[src/rtl/light_pkg.sv]
// Shared lamp encodings, fault codes and transition rules for the light-output bus monitor.
package light_pkg;

  localparam int unsigned LAMP_W = 3;

  localparam logic [LAMP_W-1:0] LAMP_R = 3'b100;
  localparam logic [LAMP_W-1:0] LAMP_Y = 3'b010;
  localparam logic [LAMP_W-1:0] LAMP_G = 3'b001;

  localparam logic ROAD_HWY  = 1'b0;
  localparam logic ROAD_FARM = 1'b1;

  typedef enum logic [2:0] {
    FC_NONE      = 3'd0,
    FC_ENC       = 3'd1,
    FC_CONFLICT  = 3'd2,
    FC_BAD_TRANS = 3'd3,
    FC_YEL_SHORT = 3'd4,
    FC_YEL_LONG  = 3'd5
  } fault_code_e;

  typedef struct packed {
    fault_code_e code;
    logic        road;
  } fault_t;

  function automatic logic is_one_hot(input logic [LAMP_W-1:0] v);
    return (v == LAMP_R) || (v == LAMP_Y) || (v == LAMP_G);
  endfunction

  // Only the normal colour sequence G->Y->R->G is a legal change.
  function automatic logic trans_legal(input logic [LAMP_W-1:0] from_v,
                                       input logic [LAMP_W-1:0] to_v);
    return ((from_v == LAMP_G) && (to_v == LAMP_Y)) ||
           ((from_v == LAMP_Y) && (to_v == LAMP_R)) ||
           ((from_v == LAMP_R) && (to_v == LAMP_G));
  endfunction

endpackage

[src/rtl/lamp_checker.sv]
// Per-road lamp checker: tracks previous colour and yellow dwell, flags encoding,
// transition and dwell violations combinationally for the sample being taken this edge.
module lamp_checker
  import light_pkg::*;
#(
  parameter int unsigned YEL_MIN = 3,
  parameter int unsigned YEL_MAX = 10,
  parameter int unsigned CNT_W   = 4
) (
  input  logic              clk,
  input  logic              rst_n,
  input  logic [LAMP_W-1:0] lamp_i,
  output logic              enc_c,
  output logic              bad_trans_c,
  output logic              yel_short_c,
  output logic              yel_long_c,
  output logic              valid_c,
  output logic              red_c
);

  logic [LAMP_W-1:0] prev_q;
  logic              prev_valid_q;
  logic [CNT_W-1:0]  cnt_q;
  logic [CNT_W-1:0]  cnt_d;

  always_comb begin
    valid_c     = is_one_hot(lamp_i);
    red_c       = (lamp_i == LAMP_R);
    enc_c       = !valid_c;
    bad_trans_c = 1'b0;
    yel_short_c = 1'b0;
    yel_long_c  = 1'b0;
    cnt_d       = '0;

    // Dwell count includes the current yellow sample and saturates at all-ones.
    if (lamp_i == LAMP_Y) begin
      cnt_d = (&cnt_q) ? cnt_q : cnt_q + CNT_W'(1);
    end

    bad_trans_c = prev_valid_q && valid_c && (lamp_i != prev_q) &&
                  !trans_legal(prev_q, lamp_i);
    yel_short_c = (prev_q == LAMP_Y) && (lamp_i == LAMP_R) &&
                  (cnt_q < CNT_W'(YEL_MIN));
    yel_long_c  = (lamp_i == LAMP_Y) && (cnt_d >= CNT_W'(YEL_MAX));
  end

  always_ff @(posedge clk or negedge rst_n) begin
    if (!rst_n) begin
      prev_q       <= LAMP_R;
      prev_valid_q <= 1'b1;
      cnt_q        <= '0;
    end else begin
      prev_q       <= lamp_i;
      prev_valid_q <= valid_c;
      cnt_q        <= cnt_d;
    end
  end

endmodule

[src/rtl/light_monitor.sv]
// Light-output bus monitor: latches the first lamp fault and requests fail-safe all-red.
// Optional flashing-red drive on FLASH is built when LIGHT_MONITOR_FLASH_EN is defined.
module light_monitor
  import light_pkg::*;
#(
  parameter int unsigned YEL_MIN = 3,
  parameter int unsigned YEL_MAX = 10,
  parameter int unsigned CNT_W   = 4
`ifdef LIGHT_MONITOR_FLASH_EN
  ,
  parameter int unsigned FLASH_HALF = 8
`endif
) (
  input  logic              Clk,
  input  logic              RS,
  input  logic [LAMP_W-1:0] FARMTR,
  input  logic [LAMP_W-1:0] HIGHWAYTR,
  input  logic              CLR,
  output logic              FAULT,
  output logic [2:0]        FAULT_CODE,
  output logic              FAULT_ROAD,
  output logic              FAILSAFE,
  output logic              FLASH
);

  logic h_enc, h_bad, h_short, h_long, h_valid, h_red;
  logic f_enc, f_bad, f_short, f_long, f_valid, f_red;

  lamp_checker #(.YEL_MIN(YEL_MIN), .YEL_MAX(YEL_MAX), .CNT_W(CNT_W)) u_hwy (
    .clk        (Clk),
    .rst_n      (RS),
    .lamp_i     (HIGHWAYTR),
    .enc_c      (h_enc),
    .bad_trans_c(h_bad),
    .yel_short_c(h_short),
    .yel_long_c (h_long),
    .valid_c    (h_valid),
    .red_c      (h_red)
  );

  lamp_checker #(.YEL_MIN(YEL_MIN), .YEL_MAX(YEL_MAX), .CNT_W(CNT_W)) u_farm (
    .clk        (Clk),
    .rst_n      (RS),
    .lamp_i     (FARMTR),
    .enc_c      (f_enc),
    .bad_trans_c(f_bad),
    .yel_short_c(f_short),
    .yel_long_c (f_long),
    .valid_c    (f_valid),
    .red_c      (f_red)
  );

  logic   conflict_c;
  logic   viol_c;
  fault_t new_c;
  fault_t fault_q, fault_d;
  logic   active_q, active_d;

  // Lowest fault code wins; within a code the highway road wins.
  always_comb begin
    conflict_c    = h_valid && f_valid && !h_red && !f_red;
    viol_c        = 1'b1;
    new_c.code    = FC_NONE;
    new_c.road    = ROAD_HWY;
    if (h_enc) begin
      new_c.code = FC_ENC;
    end else if (f_enc) begin
      new_c.code = FC_ENC;
      new_c.road = ROAD_FARM;
    end else if (conflict_c) begin
      new_c.code = FC_CONFLICT;
    end else if (h_bad) begin
      new_c.code = FC_BAD_TRANS;
    end else if (f_bad) begin
      new_c.code = FC_BAD_TRANS;
      new_c.road = ROAD_FARM;
    end else if (h_short) begin
      new_c.code = FC_YEL_SHORT;
    end else if (f_short) begin
      new_c.code = FC_YEL_SHORT;
      new_c.road = ROAD_FARM;
    end else if (h_long) begin
      new_c.code = FC_YEL_LONG;
    end else if (f_long) begin
      new_c.code = FC_YEL_LONG;
      new_c.road = ROAD_FARM;
    end else begin
      viol_c = 1'b0;
    end
  end

  // Sticky first-fault latch; a violation coinciding with CLR replaces the old fault.
  always_comb begin
    fault_d  = fault_q;
    active_d = active_q;
    if (viol_c && (!active_q || CLR)) begin
      fault_d  = new_c;
      active_d = 1'b1;
    end else if (CLR) begin
      fault_d.code = FC_NONE;
      fault_d.road = ROAD_HWY;
      active_d     = 1'b0;
    end
  end

  always_ff @(posedge Clk or negedge RS) begin
    if (!RS) begin
      fault_q.code <= FC_NONE;
      fault_q.road <= ROAD_HWY;
      active_q     <= 1'b0;
    end else begin
      fault_q  <= fault_d;
      active_q <= active_d;
    end
  end

  assign FAULT      = active_q;
  assign FAILSAFE   = active_q;
  assign FAULT_CODE = fault_q.code;
  assign FAULT_ROAD = fault_q.road;

`ifdef LIGHT_MONITOR_FLASH_EN
  localparam int unsigned FW = $clog2(FLASH_HALF) + 1;

  logic          flash_q, flash_d;
  logic [FW-1:0] flash_cnt_q, flash_cnt_d;

  // Starts high when a fault is (re)latched, toggles every FLASH_HALF cycles.
  always_comb begin
    flash_d     = flash_q;
    flash_cnt_d = flash_cnt_q;
    if (!active_d) begin
      flash_d     = 1'b0;
      flash_cnt_d = '0;
    end else if (!active_q || CLR) begin
      flash_d     = 1'b1;
      flash_cnt_d = '0;
    end else if (flash_cnt_q == FW'(FLASH_HALF - 1)) begin
      flash_d     = !flash_q;
      flash_cnt_d = '0;
    end else begin
      flash_cnt_d = flash_cnt_q + FW'(1);
    end
  end

  always_ff @(posedge Clk or negedge RS) begin
    if (!RS) begin
      flash_q     <= 1'b0;
      flash_cnt_q <= '0;
    end else begin
      flash_q     <= flash_d;
      flash_cnt_q <= flash_cnt_d;
    end
  end

  assign FLASH = flash_q;
`else
  assign FLASH = 1'b0;
`endif

endmodule

[config.mk]
export PLATFORM = asap7
export DESIGN_NAME = light_monitor
export DESIGN_NICKNAME = d
export VERILOG_FILES = /design/src/rtl/light_pkg.sv /design/src/rtl/lamp_checker.sv /design/src/rtl/light_monitor.sv
export SDC_FILE = /design/constraint.sdc
export NUM_CORES = 1
export LEC_CHECK = 0
export ABC_AREA = 1
export BUFFER_PORTS_ARGS = -buffer_cell BUFx2_ASAP7_75t_R
export CAP_MARGIN = 0
export CORE_MARGIN = 1.5
export CORE_UTILIZATION = 60
export CORNER = WC
export DETAILED_ROUTE_END_ITERATION = 10
export PLACE_DENSITY = 0.83
export SKIP_CTS_REPAIR_TIMING = 1
export SLEW_MARGIN = 40
export SYNTH_ARGS = -nofsm -noshare
export SYNTH_HDL_FRONTEND = slang
export SYNTH_SLANG_ARGS = --single-unit
[constraint.sdc]
# times in ps, capacitances in fF
create_clock -name Clk -period 780 [get_ports Clk]
set_input_delay 39 -clock Clk [delete_from_list [all_inputs] [get_ports Clk]]
set_output_delay 39 -clock Clk [all_outputs]
set_load 2 [all_outputs]
==> results of run 1 <==
==> routing by layer <==
metal | part of all wire [%] | GRT usage (%) | up-vias | routed length [µm]
M5 | 1.1 | 1.00 | 0 | 4
M4 | 7.8 | 1.61 | 5 | 27
M1 | - | - | 598 | -
M6 | 0 | 0 | 0 | 0
M3 | 53 | 11.1 | 49 | 183
M2 | 38 | 11.1 | 807 | 131
M7 | 0 | 0 | - | 0
==> layout make-up <==
class	count	area [µm²]	area share (%)
multi-input combinational	112	14.1	49.9
sequential	21	7.96	28.1
inverter	35	1.78	6.27
timing repair buffer	24	1.75	6.17
tap	46	1.34	4.73
tie	22	0.962	3.39
clock buffer	4	0.423	1.49
==> synthesized netlist by cell type, drive strengths merged, types with 4 or more instances <==
master,number
OAI21,13
NAND3,13
INV,35
OR3,4
AND2,5
AOI21,14
NOR2,22
XOR2,9
NOR3,7
NAND2,19
BUF,5
DFFASRHQN,21
==> how the worst min path moves through the flow <==
| stage | startpoint | endpoint | slack (ps) | cells past startpoint |
|---|---|---|---|---|
| 6_report | RS | FAULT_CODE[0]$_DFFE_PN0P_ | 1 | 2 |
| 5_1_grt | RS | u_farm.cnt_q[1]$_DFF_PN0_ | 3 | 2 |
| 4_1_cts | FARMTR[2] | u_farm.prev_q[2]$_DFF_PN1_ | -25 | 1 |
| 3_5_place_dp | FARMTR[2] | u_farm.prev_q[2]$_DFF_PN1_ | 65 | 1 |
| 3_3_place_gp | FARMTR[2] | u_farm.prev_q[2]$_DFF_PN1_ | 65 | 1 |
| 2_1_floorplan | RS | u_farm.prev_q[2]$_DFF_PN1_ | -4 | 0 |
==> through the flow <==
| stage | setup WS [ps] | power, µW | std cells | util, % |
|---|---|---|---|---|
| final | 331 | 50.9 | 264 | 71.1 |
| after global routing | 314 | 53.0 | 264 | 71.1 |
| after CTS | 332 | 50.5 | 254 | 69.2 |
| after detailed placement | 336 | 35.9 | 250 | 68.2 |
| after global placement | 354 | 35.5 | 250 | 68.2 |
| after floorplan | 361 | 33.6 | 195 | - |
==> power groups by stage <==
stage / clock (µW) / sequential, µW / combinational, µW
2_1_floorplan: 0 / 19.8 / 13.7
3_3_place_gp: 0 / 19.9 / 15.6
3_5_place_dp: 0 / 19.9 / 15.9
4_1_cts: 15.2 / 19.4 / 16.0
5_1_grt: 16.1 / 19.5 / 17.4
6_report: 15.1 / 19.4 / 16.5
==> cells in the final DEF (no fill, tap or decap) <==
master and instances:
NOR2x1 17, NAND2x2 6, INVx1 25, NAND2x1 13, BUFx2 27, NAND3x1 11, INVx4 1, BUFx10 1
XOR2x2 9, OAI21x1 13, TIEHIx1 21, AND3x1 2, INVx5 1, DFFASRHQNx1 21, NAND3x2 2, INVx2 6
AO21x1 1, OR3x1 4, TIELOx1 1, AND3x4 1, AND2x2 5, NOR3x2 3, AOI21x1 14, NOR2x2 5
INVx3 2, NOR3x1 4, OA21x2 2
==> sequential cells by signal (all words and copies together) (netlist names), 3 cells and up <==
name / flops
u_farm.cnt_q: 4
u_hwy.cnt_q: 4
FAULT_CODE: 3
u_farm.prev_q: 3
u_hwy.prev_q: 3
==> cells by family after synthesis <==
| family | after synthesis |
|---|---|
| DFF | 21 |
| buffers and inverters | 40 |
| xor gates and xnor gates | 9 |
| AOI/OAI and AO/OA | 30 |
| other | 2 |
| and+or+nand+nor | 73 |
==> impl_metrics.toml, run 1 <==
[outcome]
status = "finished clean"

[setup_path]
rrSetupSlack_ps = 331
required_ps = 824
slowest_stage = "DFFASRHQNx1"
crit_buf_inv = 1
crit_chain = "NOR2x1, XOR2x2, NAND2x1, OAI21x1, NAND3x2, INVx1, AOI21x1, NAND3x1, NAND2x2"
critPathCapture = "FAULT_ROAD$_DFFE_PN0P_"
ff2ff_path_depth = 9
critical_path_class = "reg -> reg"
cp_num_cells = 9
start_kind = "flop"
r2r-end = "FAULT_ROAD$_DFFE_PN0P_"
cp_top_family = "simple AND/OR/NAND/NOR gates"
critPathCaptureType = "flop"
crit_fanout = 4
critPathMaxStageDelay_ps = 120
rr_startpoint = "u_farm.cnt_q[0]$_DFF_PN0_"
crit_start = "u_farm.cnt_q[0]$_DFF_PN0_"
arrival_ps = 493

[timing]
fin_hold_ws_ps = 1.20
tightest_slew_ps = 153
post-route-period-util_pct = 57.6
hold_viol = 0
fmaxAchievable_mhz = 2230
setup_violations = 0
setup_tns_ps = 0
fin_skew_ps = 7.97
maxSlewHeadroom_pct = 52.2
drv_slew = 0
period_minus_slack_ps = 449
grt_setup_unrepaired = "false"

[global_routing]
first_global_vias = 1458
grt_max_degree = 22
track_usage_pct = 5.14
grt_pass1_wl_um = 609
grt-ovfl-total = 0

[power]
clkPwrFrac_pct = 29.6
power-per-cell-area_mw_per_mm2 = 1790
power_frac_comb_pct = 32.4
ir_drop_mv = 0.804
internal_power_uw = 31.7
swShare_pct = 37.3
pwr-share-seq_pct = 38.0
leakage_uw = 0.262
power.switching_uw = 19.0

[finish]
nets = 228
drive_above_1_share_pct = 32.6
syn_to_final_growth_pct = 13.9
fillers = 214
antenna_cells = 0
design_area_um2 = 28.4

[cts]
clockBufferDepth = 2
cts_made_buffers = 3
root_buffer = "BUFx2"
clock_sinks = 21
cts_tree = "done"
cts_max_level = 1
clk_pin_slew_worst_paths_ps = 59
clk_latency_ps = 71

[placement]
placedInstanceArea_um2 = 27.2
numPortBuffers = 14
routabilityCongestion = 0.496
place_hpwl_um = 299

[die]
start_util_pct = 62.4
fp.dieH_um = 9.44
rows = 23
io_pins = 16
die-area_um2 = 89.2
core_area_um2 = 39.9
die_width_um = 9.44

[synthesis]
yosysUniqueCellTypes = 27
synth_area_leader_cell = "DFFASRHQNx1"
synth_simple_gate_area_share_pct = 37.2
synth-xor-area-share_pct = 5.80
yosysWarnings = 1
ys_ff_latch = 21
synth_compound_area_share_pct = 13.8
synth_area_um2 = 24.9
synth_area_leaders = "DFFASRHQNx1, NAND3x1, AOI21x1"
syn_inst = 175
synth_adder_area_share_pct = 0
async_flop_share_pct = 100
ys_seq_area_share_pct = 32.0
avgSynthCellArea_um2 = 0.142
netlist.area_leader.share_pct = 32.0
ys.flop_type = "DFFASRHQNx1"
synth_comb_area_leader = "simple AND/OR/NAND/NOR gates"

[detailed_routing]
via_per_inst = 5.53
wl_per_cell_um = 1.32
drt_iter0_drc = 15
vias = 1459
drc = 0
wl_um = 348
drt_pass1_iterations = 2
antenna_left = 0

[flow_run]
max-cap-violations = 0

[min_path]
min_path_type = "in -> async"
Note: power is estimated with default switching activity, not from simulation.
==> inputs of run 2 (changes only) <==
- CORE_UTILIZATION: 60 -> 54
- PLACE_DENSITY: 0.83 -> 0.79
- clock period: 780 -> 360 ps (I/O delays scaled with it)
==> run 2 against run 1 <==
Against the previous run: the flow now finishes with violations (setup timing); final cell count increased by 14%; global-route usage down 0.26 points; power rose by 130%; maximum frequency up 6.1%; core utilization grew 0.47 points; critical endpoint is now FAILSAFE$_DFFE_PN0P_; largest cell class unchanged; sequential share of layout area shrank 2.6 points; via count increased by 11%; clock skew shrank 0.099 ps.
==> impl_metrics.toml, run 2 (synthesized netlist as in run 1, its figures left out) <==
[cts]
cts_max_level = 1
cts_made_buffers = 3
clockBufferDepth = 2
cts_tree = "done"
clk_pin_slew_worst_paths_ps = 60
clock_sinks = 21
clk_latency_ps = 71
root_buffer = "BUFx2"

[detailed_routing]
drt_iter0_drc = 7
wl_per_cell_um = 1.25
wl_um = 377
antenna_left = 0
via_per_inst = 5.34
drc = 0
vias = 1614
drt_pass1_iterations = 2

[finish]
antenna_cells = 0
top_regs = "u_farm.cnt_q (4), u_hwy.cnt_q (4)"
layout_commonest_cell = "BUFx2"
drive_above_1_share_pct = 42.9
final_cell_mix = "BUFx2, INVx1, DFFASRHQNx1, TIEHIx1, NOR2x1"
nets = 264
instances_no_fill = 302
syn_to_final_growth_pct = 25.6
fillers = 234

[die]
io_pins = 16
fp.dieH_um = 9.79
start_util_pct = 56.9
die_width_um = 9.79
core_area_um2 = 43.7
die-area_um2 = 95.8
rows = 24

[timing]
fmaxAchievable_mhz = 2360
post-route-period-util_pct = 118
maxSlewHeadroom_pct = 63.9
setup_tns_ps = -287
fin_hold_ws_ps = 1.48
grt_setup_unrepaired = "true"
setup_violations = 5
finalWorstSetupSlack_ps = -63.2
tightest_slew_ps = 116
period_minus_slack_ps = 423
hold_viol = 0
drv_slew = 0
fin_skew_ps = 7.87

[setup_path]
ff2ff_path_depth = 10
crit_buf_inv = 1
cp_top_family = "simple AND/OR/NAND/NOR gates"
critical_path_class = "reg -> reg"
r2r-end = "FAILSAFE$_DFFE_PN0P_"
arrival_ps = 466
rr_startpoint = "u_farm.prev_q[2]$_DFF_PN1_"
start_kind = "flop"
crit_chain = "NAND2x1, NOR2x1, AOI21x1, NAND2x1, NOR2x1, AOI21x1, NAND2x1, OAI21x1, BUFx2, NAND2x1"
path_common_cell = "NAND2x1"
critPathMaxStageDelay_ps = 122
critPathCaptureType = "flop"
slowest_stage = "DFFASRHQNx1"
required_ps = 402
rrSetupSlack_ps = -63
crit_fanout = 3

[global_routing]
grt_max_degree = 22
grt-ovfl-total = 0
use_m2_pct = 10.9
first_global_vias = 1527
busiest_layer = "M2"
grtUsagem4_pct = 1.25
track_usage_pct = 4.88
grt_pass1_wl_um = 628
m3_usage_pct = 10.1

[power]
ir_drop_mv = 1.33
power-per-cell-area_mw_per_mm2 = 3670
finalPower_uw = 115
leakage_uw = 0.320

[placement]
routabilityCongestion = 0.495
numPortBuffers = 14
place_hpwl_um = 320
placed_cells = 284
dp_slack_ps = -57.1

[outcome]
failed_checks = "setup timing"
status = "finished, violations left"

[flow_run]
max-cap-violations = 0

[min_path]
min_path_type = "in -> async"
==> run 2: changes by cell type in the layout (fill, tap and decap cells not counted) <==
| cell | before | now |
|---|---|---|
| BUFx2 | 27 | 59 |
| BUFx3 | 0 | 2 |
| BUFx6f | 0 | 2 |
| INVx1 | 25 | 24 |
| INVx2 | 6 | 7 |
| NOR2x1 | 17 | 16 |
| NOR2x2 | 5 | 6 |
==> run 2: cell type report <==
type | instances | area [µm²] | share of cell area (%)
tap | 48 | 1.40 | 4.47
timing repair buffer | 60 | 4.55 | 14.5
clock buffer | 4 | 0.423 | 1.35
tie | 22 | 0.962 | 3.08
multi-input combinational | 112 | 14.2 | 45.4
inverter | 35 | 1.79 | 5.73
sequential | 21 | 7.96 | 25.4
==> run 2: per-stage QoR <==
stage	area (µm²)	util, %
final	31.3	71.5
after CTS	30.2	69.1
after detailed placement	29.8	68.1
after global placement	29.8	68.1
after global routing	31.3	71.5
after floorplan	25.8	-
==> run 2: where the power goes <==
part / total [µW] / switching (µW) / internal (µW)
logic: 40.3 / 23.4 / 16.7
clock network: 32.6 / 16.8 / 15.8
registers: 41.9 / 2.15 / 39.7
total: 115 / 42.3 / 72.2
==> run 2: how the worst max path moves through the flow <==
stage                               startpoint                   endpoint  slack [ps]  depth (start not counted)
floorplan             u_hwy.cnt_q[0]$_DFF_PN0_     FAULT_ROAD$_DFFE_PN0P_         -45                         10
global placement     u_hwy.prev_q[0]$_DFF_PN0_     FAULT_ROAD$_DFFE_PN0P_         -53                          9
detailed placement   u_hwy.prev_q[0]$_DFF_PN0_     FAULT_ROAD$_DFFE_PN0P_         -57                          9
CTS                  u_hwy.prev_q[0]$_DFF_PN0_  FAULT_CODE[0]$_DFFE_PN0P_         -65                          9
global route         u_hwy.prev_q[0]$_DFF_PN0_  FAULT_CODE[2]$_DFFE_PN0P_         -82                          9
finish              u_farm.prev_q[2]$_DFF_PN1_       FAILSAFE$_DFFE_PN0P_         -63                         10
==> run 2: per-layer routing <==
metal | up-vias | wire length, µm
M7 | - | 0
M2 | 879 | 152
M1 | 670 | -
M3 | 59 | 193
M6 | 0 | 0
M5 | 0 | 5
M4 | 6 | 26
==> run 2: tightest hold or removal path: stages <==
cell	delay, ps
BUFx2	19
BUFx2	23
BUFx2	23
BUFx2	38
==> inputs of run 3 (changes only) <==
- CORE_MARGIN: 1.5 -> 1.2
- SYNTH_HIERARCHICAL: default -> 1
- SYNTH_MINIMUM_KEEP_SIZE: default -> 0
==> run 3 against run 2 <==
Against the previous run: the flow still finishes with violations (setup timing); combinational power decreased by 7.2%; clock skew decreased by 1.5 ps; critical path type unchanged; clock-buffer cell count unchanged; maximum frequency decreased by 4.9%; clock power decreased by 24%; sequential cell count unchanged; setup slack got worse by 22 ps.
==> impl_metrics.toml, run 3 <==
[synthesis]
netlist.area_leader.share_pct = 34.8
async_flop_share_pct = 100
yosysUniqueCellTypes = 21
synth_area_um2 = 22.9
synth_area_leaders = "DFFASRHQNx1, NOR2x1, NAND3x1"
ys_ff_latch = 21
avgSynthCellArea_um2 = 0.132
synthTopCellsByCount = "INVx1, NOR2x1, DFFASRHQNx1"
yosysWarnings = 34
ys.flop_type = "DFFASRHQNx1"
synth_most_common_cell = "INVx1"
ys_seq_area_share_pct = 34.8
syn_inst = 174
synth_area_leader_cell = "DFFASRHQNx1"

[placement]
placed_cells = 289
dp_slack_ps = -83.6
routabilityCongestion = 0.505
placedInstanceArea_um2 = 28.9
place_hpwl_um = 309
numPortBuffers = 14

[outcome]
failed_checks = "setup timing"
status = "finished, violations left"

[setup_path]
start_kind = "flop"
critical_path_class = "reg -> reg"
ff2ff_path_depth = 10
critPathCaptureType = "flop"
arrival_ps = 487
crit_fanout = 3
required_ps = 402
rr_startpoint = "u_hwy/cnt_q[2]$_DFF_PN0_"
r2r-end = "FAULT_CODE[0]$_DFFE_PN0P_"
crit_start = "u_hwy/cnt_q[2]$_DFF_PN0_"
rrSetupSlack_ps = -85
critPathCapture = "FAULT_CODE[0]$_DFFE_PN0P_"

[min_path]
min_path_type = "in -> async"

[global_routing]
track_usage_pct = 6.10
grt_max_degree = 22
grt_pass1_wl_um = 633
grt-ovfl-total = 0
first_global_vias = 1538

[timing]
fmaxAchievable_mhz = 2250
setup_tns_ps = -394
period_minus_slack_ps = 445
hold_viol = 0
fin_skew_ps = 6.36
tightest_slew_ps = 119
drv_slew = 0
grt_setup_unrepaired = "true"
maxSlewHeadroom_pct = 62.8
post-route-period-util_pct = 124
setup_violations = 5
finalWorstSetupSlack_ps = -84.9

[power]
ir_drop_mv = 1.60
leakage_uw = 0.315
power-per-cell-area_mw_per_mm2 = 3360

[detailed_routing]
wl_um = 390
drt_pass1_iterations = 2
vias = 1625
drc = 0
antenna_left = 0
wl_m2_um = 135
top_layer = "M5"
via_per_inst = 5.19
wl_m4_um = 19
wl_per_cell_um = 1.25
drt_iter0_drc = 34
m3WireLength_um = 224

[die]
fp.dieH_um = 8.91
start_util_pct = 57.4
die_width_um = 8.91
die-area_um2 = 79.4
core_area_um2 = 39.9
io_pins = 16
rows = 23

[cts]
clock_sinks = 21
cts_tree = "done"
cts_max_level = 1
clk_latency_ps = 69
root_buffer = "BUFx2"
clk_pin_slew_worst_paths_ps = 57
clockBufferDepth = 2
cts_made_buffers = 3

[finish]
syn_to_final_growth_pct = 34.1
design_area_um2 = 30.7
fillers = 206
layout_commonest_cell = "BUFx2"
drive_above_1_share_pct = 41.2
instances_no_fill = 313
top_regs = "u_farm/cnt_q (4), u_hwy/cnt_q (4)"
final_cell_mix = "BUFx2, INVx1, NOR2x1, DFFASRHQNx1, TIEHIx1"
nets = 277
antenna_cells = 0

[flow_run]
max-cap-violations = 0
[run 3: cell types whose count changed after synthesis, sizes merged, moves of 4 or more]
cell / before / now
INV: 35 / 44
NOR3: 7 / 0
AOI21: 14 / 7
NAND2: 19 / 15
NOR2: 22 / 32
AND2: 5 / 0
[run 3: per-stage QoR]
stage / hold slack, ps / power [µW] / util [%]
after floorplan: -24.8 / 65.3 / -
after global placement: 40.7 / 75.9 / 72.3
after detailed placement: 41.3 / 76.6 / 72.3
after CTS: -46.4 / 101 / 73.1
after global routing: 5.54 / 108 / 76.9
final: 4.65 / 103 / 76.9
[run 3: worst max-delay path, stage by stage, from the launching register on]
cell and delay [ps]:
DFFASRHQNx1 110, OR3x1 65, NOR2x1 28, NOR2x1 28
AOI21x1 36, NOR2x2 35, BUFx3 35, OAI21x1 18
AO21x1 31, NAND2x1 17, OAI21x1 13
[run 3: worst min path at each step]
stage              start                    endpoint  slack (ps)  depth (start not counted)
3_3_place_gp   FARMTR[2]  u_farm/prev_q[2]$_DFF_PN1_          41                          1
5_1_grt               RS   u_hwy/prev_q[2]$_DFF_PN1_           6                          4
2_1_floorplan         RS  u_farm/prev_q[2]$_DFF_PN1_         -25                          0
6_report              RS  u_farm/prev_q[2]$_DFF_PN1_           5                          4
3_5_place_dp   FARMTR[2]  u_farm/prev_q[2]$_DFF_PN1_          41                          1
4_1_cts        FARMTR[2]  u_farm/prev_q[2]$_DFF_PN1_         -46                          1
[run 3: kinds of logic after synthesis]
kind of cell,Yosys count,synth area share [%]
flops,21,34.8
simple gates,70,36.4
xor+xnor,8,5.61
buf+inv,46,10.2
other cells,4,0.764
compound gates,25,12.2
[run 3: area by class of cell]
class | count | area, µm² | share of cell area, %
tie cells | 22 | 0.962 | 3.13
multi-input cells | 103 | 12.4 | 40.5
clock buffers | 4 | 0.292 | 0.950
repair buffers | 73 | 5.54 | 18.0
flip-flops and latches | 21 | 7.96 | 25.9
inverters | 44 | 2.19 | 7.12
well taps | 46 | 1.34 | 4.37
[run 3: power breakdown]
part           switching [µW]  internal [µW]  leakage [µW]  total [µW]
Combinational            21.0           16.2         0.266        37.4
Sequential               1.98           38.8        0.0454        40.8
Clock                    16.0           8.82       0.00377        24.8
[run 3: routing by layer]
layer	GRT usage [%]	vias to the layer above
M2	12.2	882
M6	0	0
M7	0	-
M1	-	681
M3	14.0	49
M4	1.41	13
M5	1.63	0
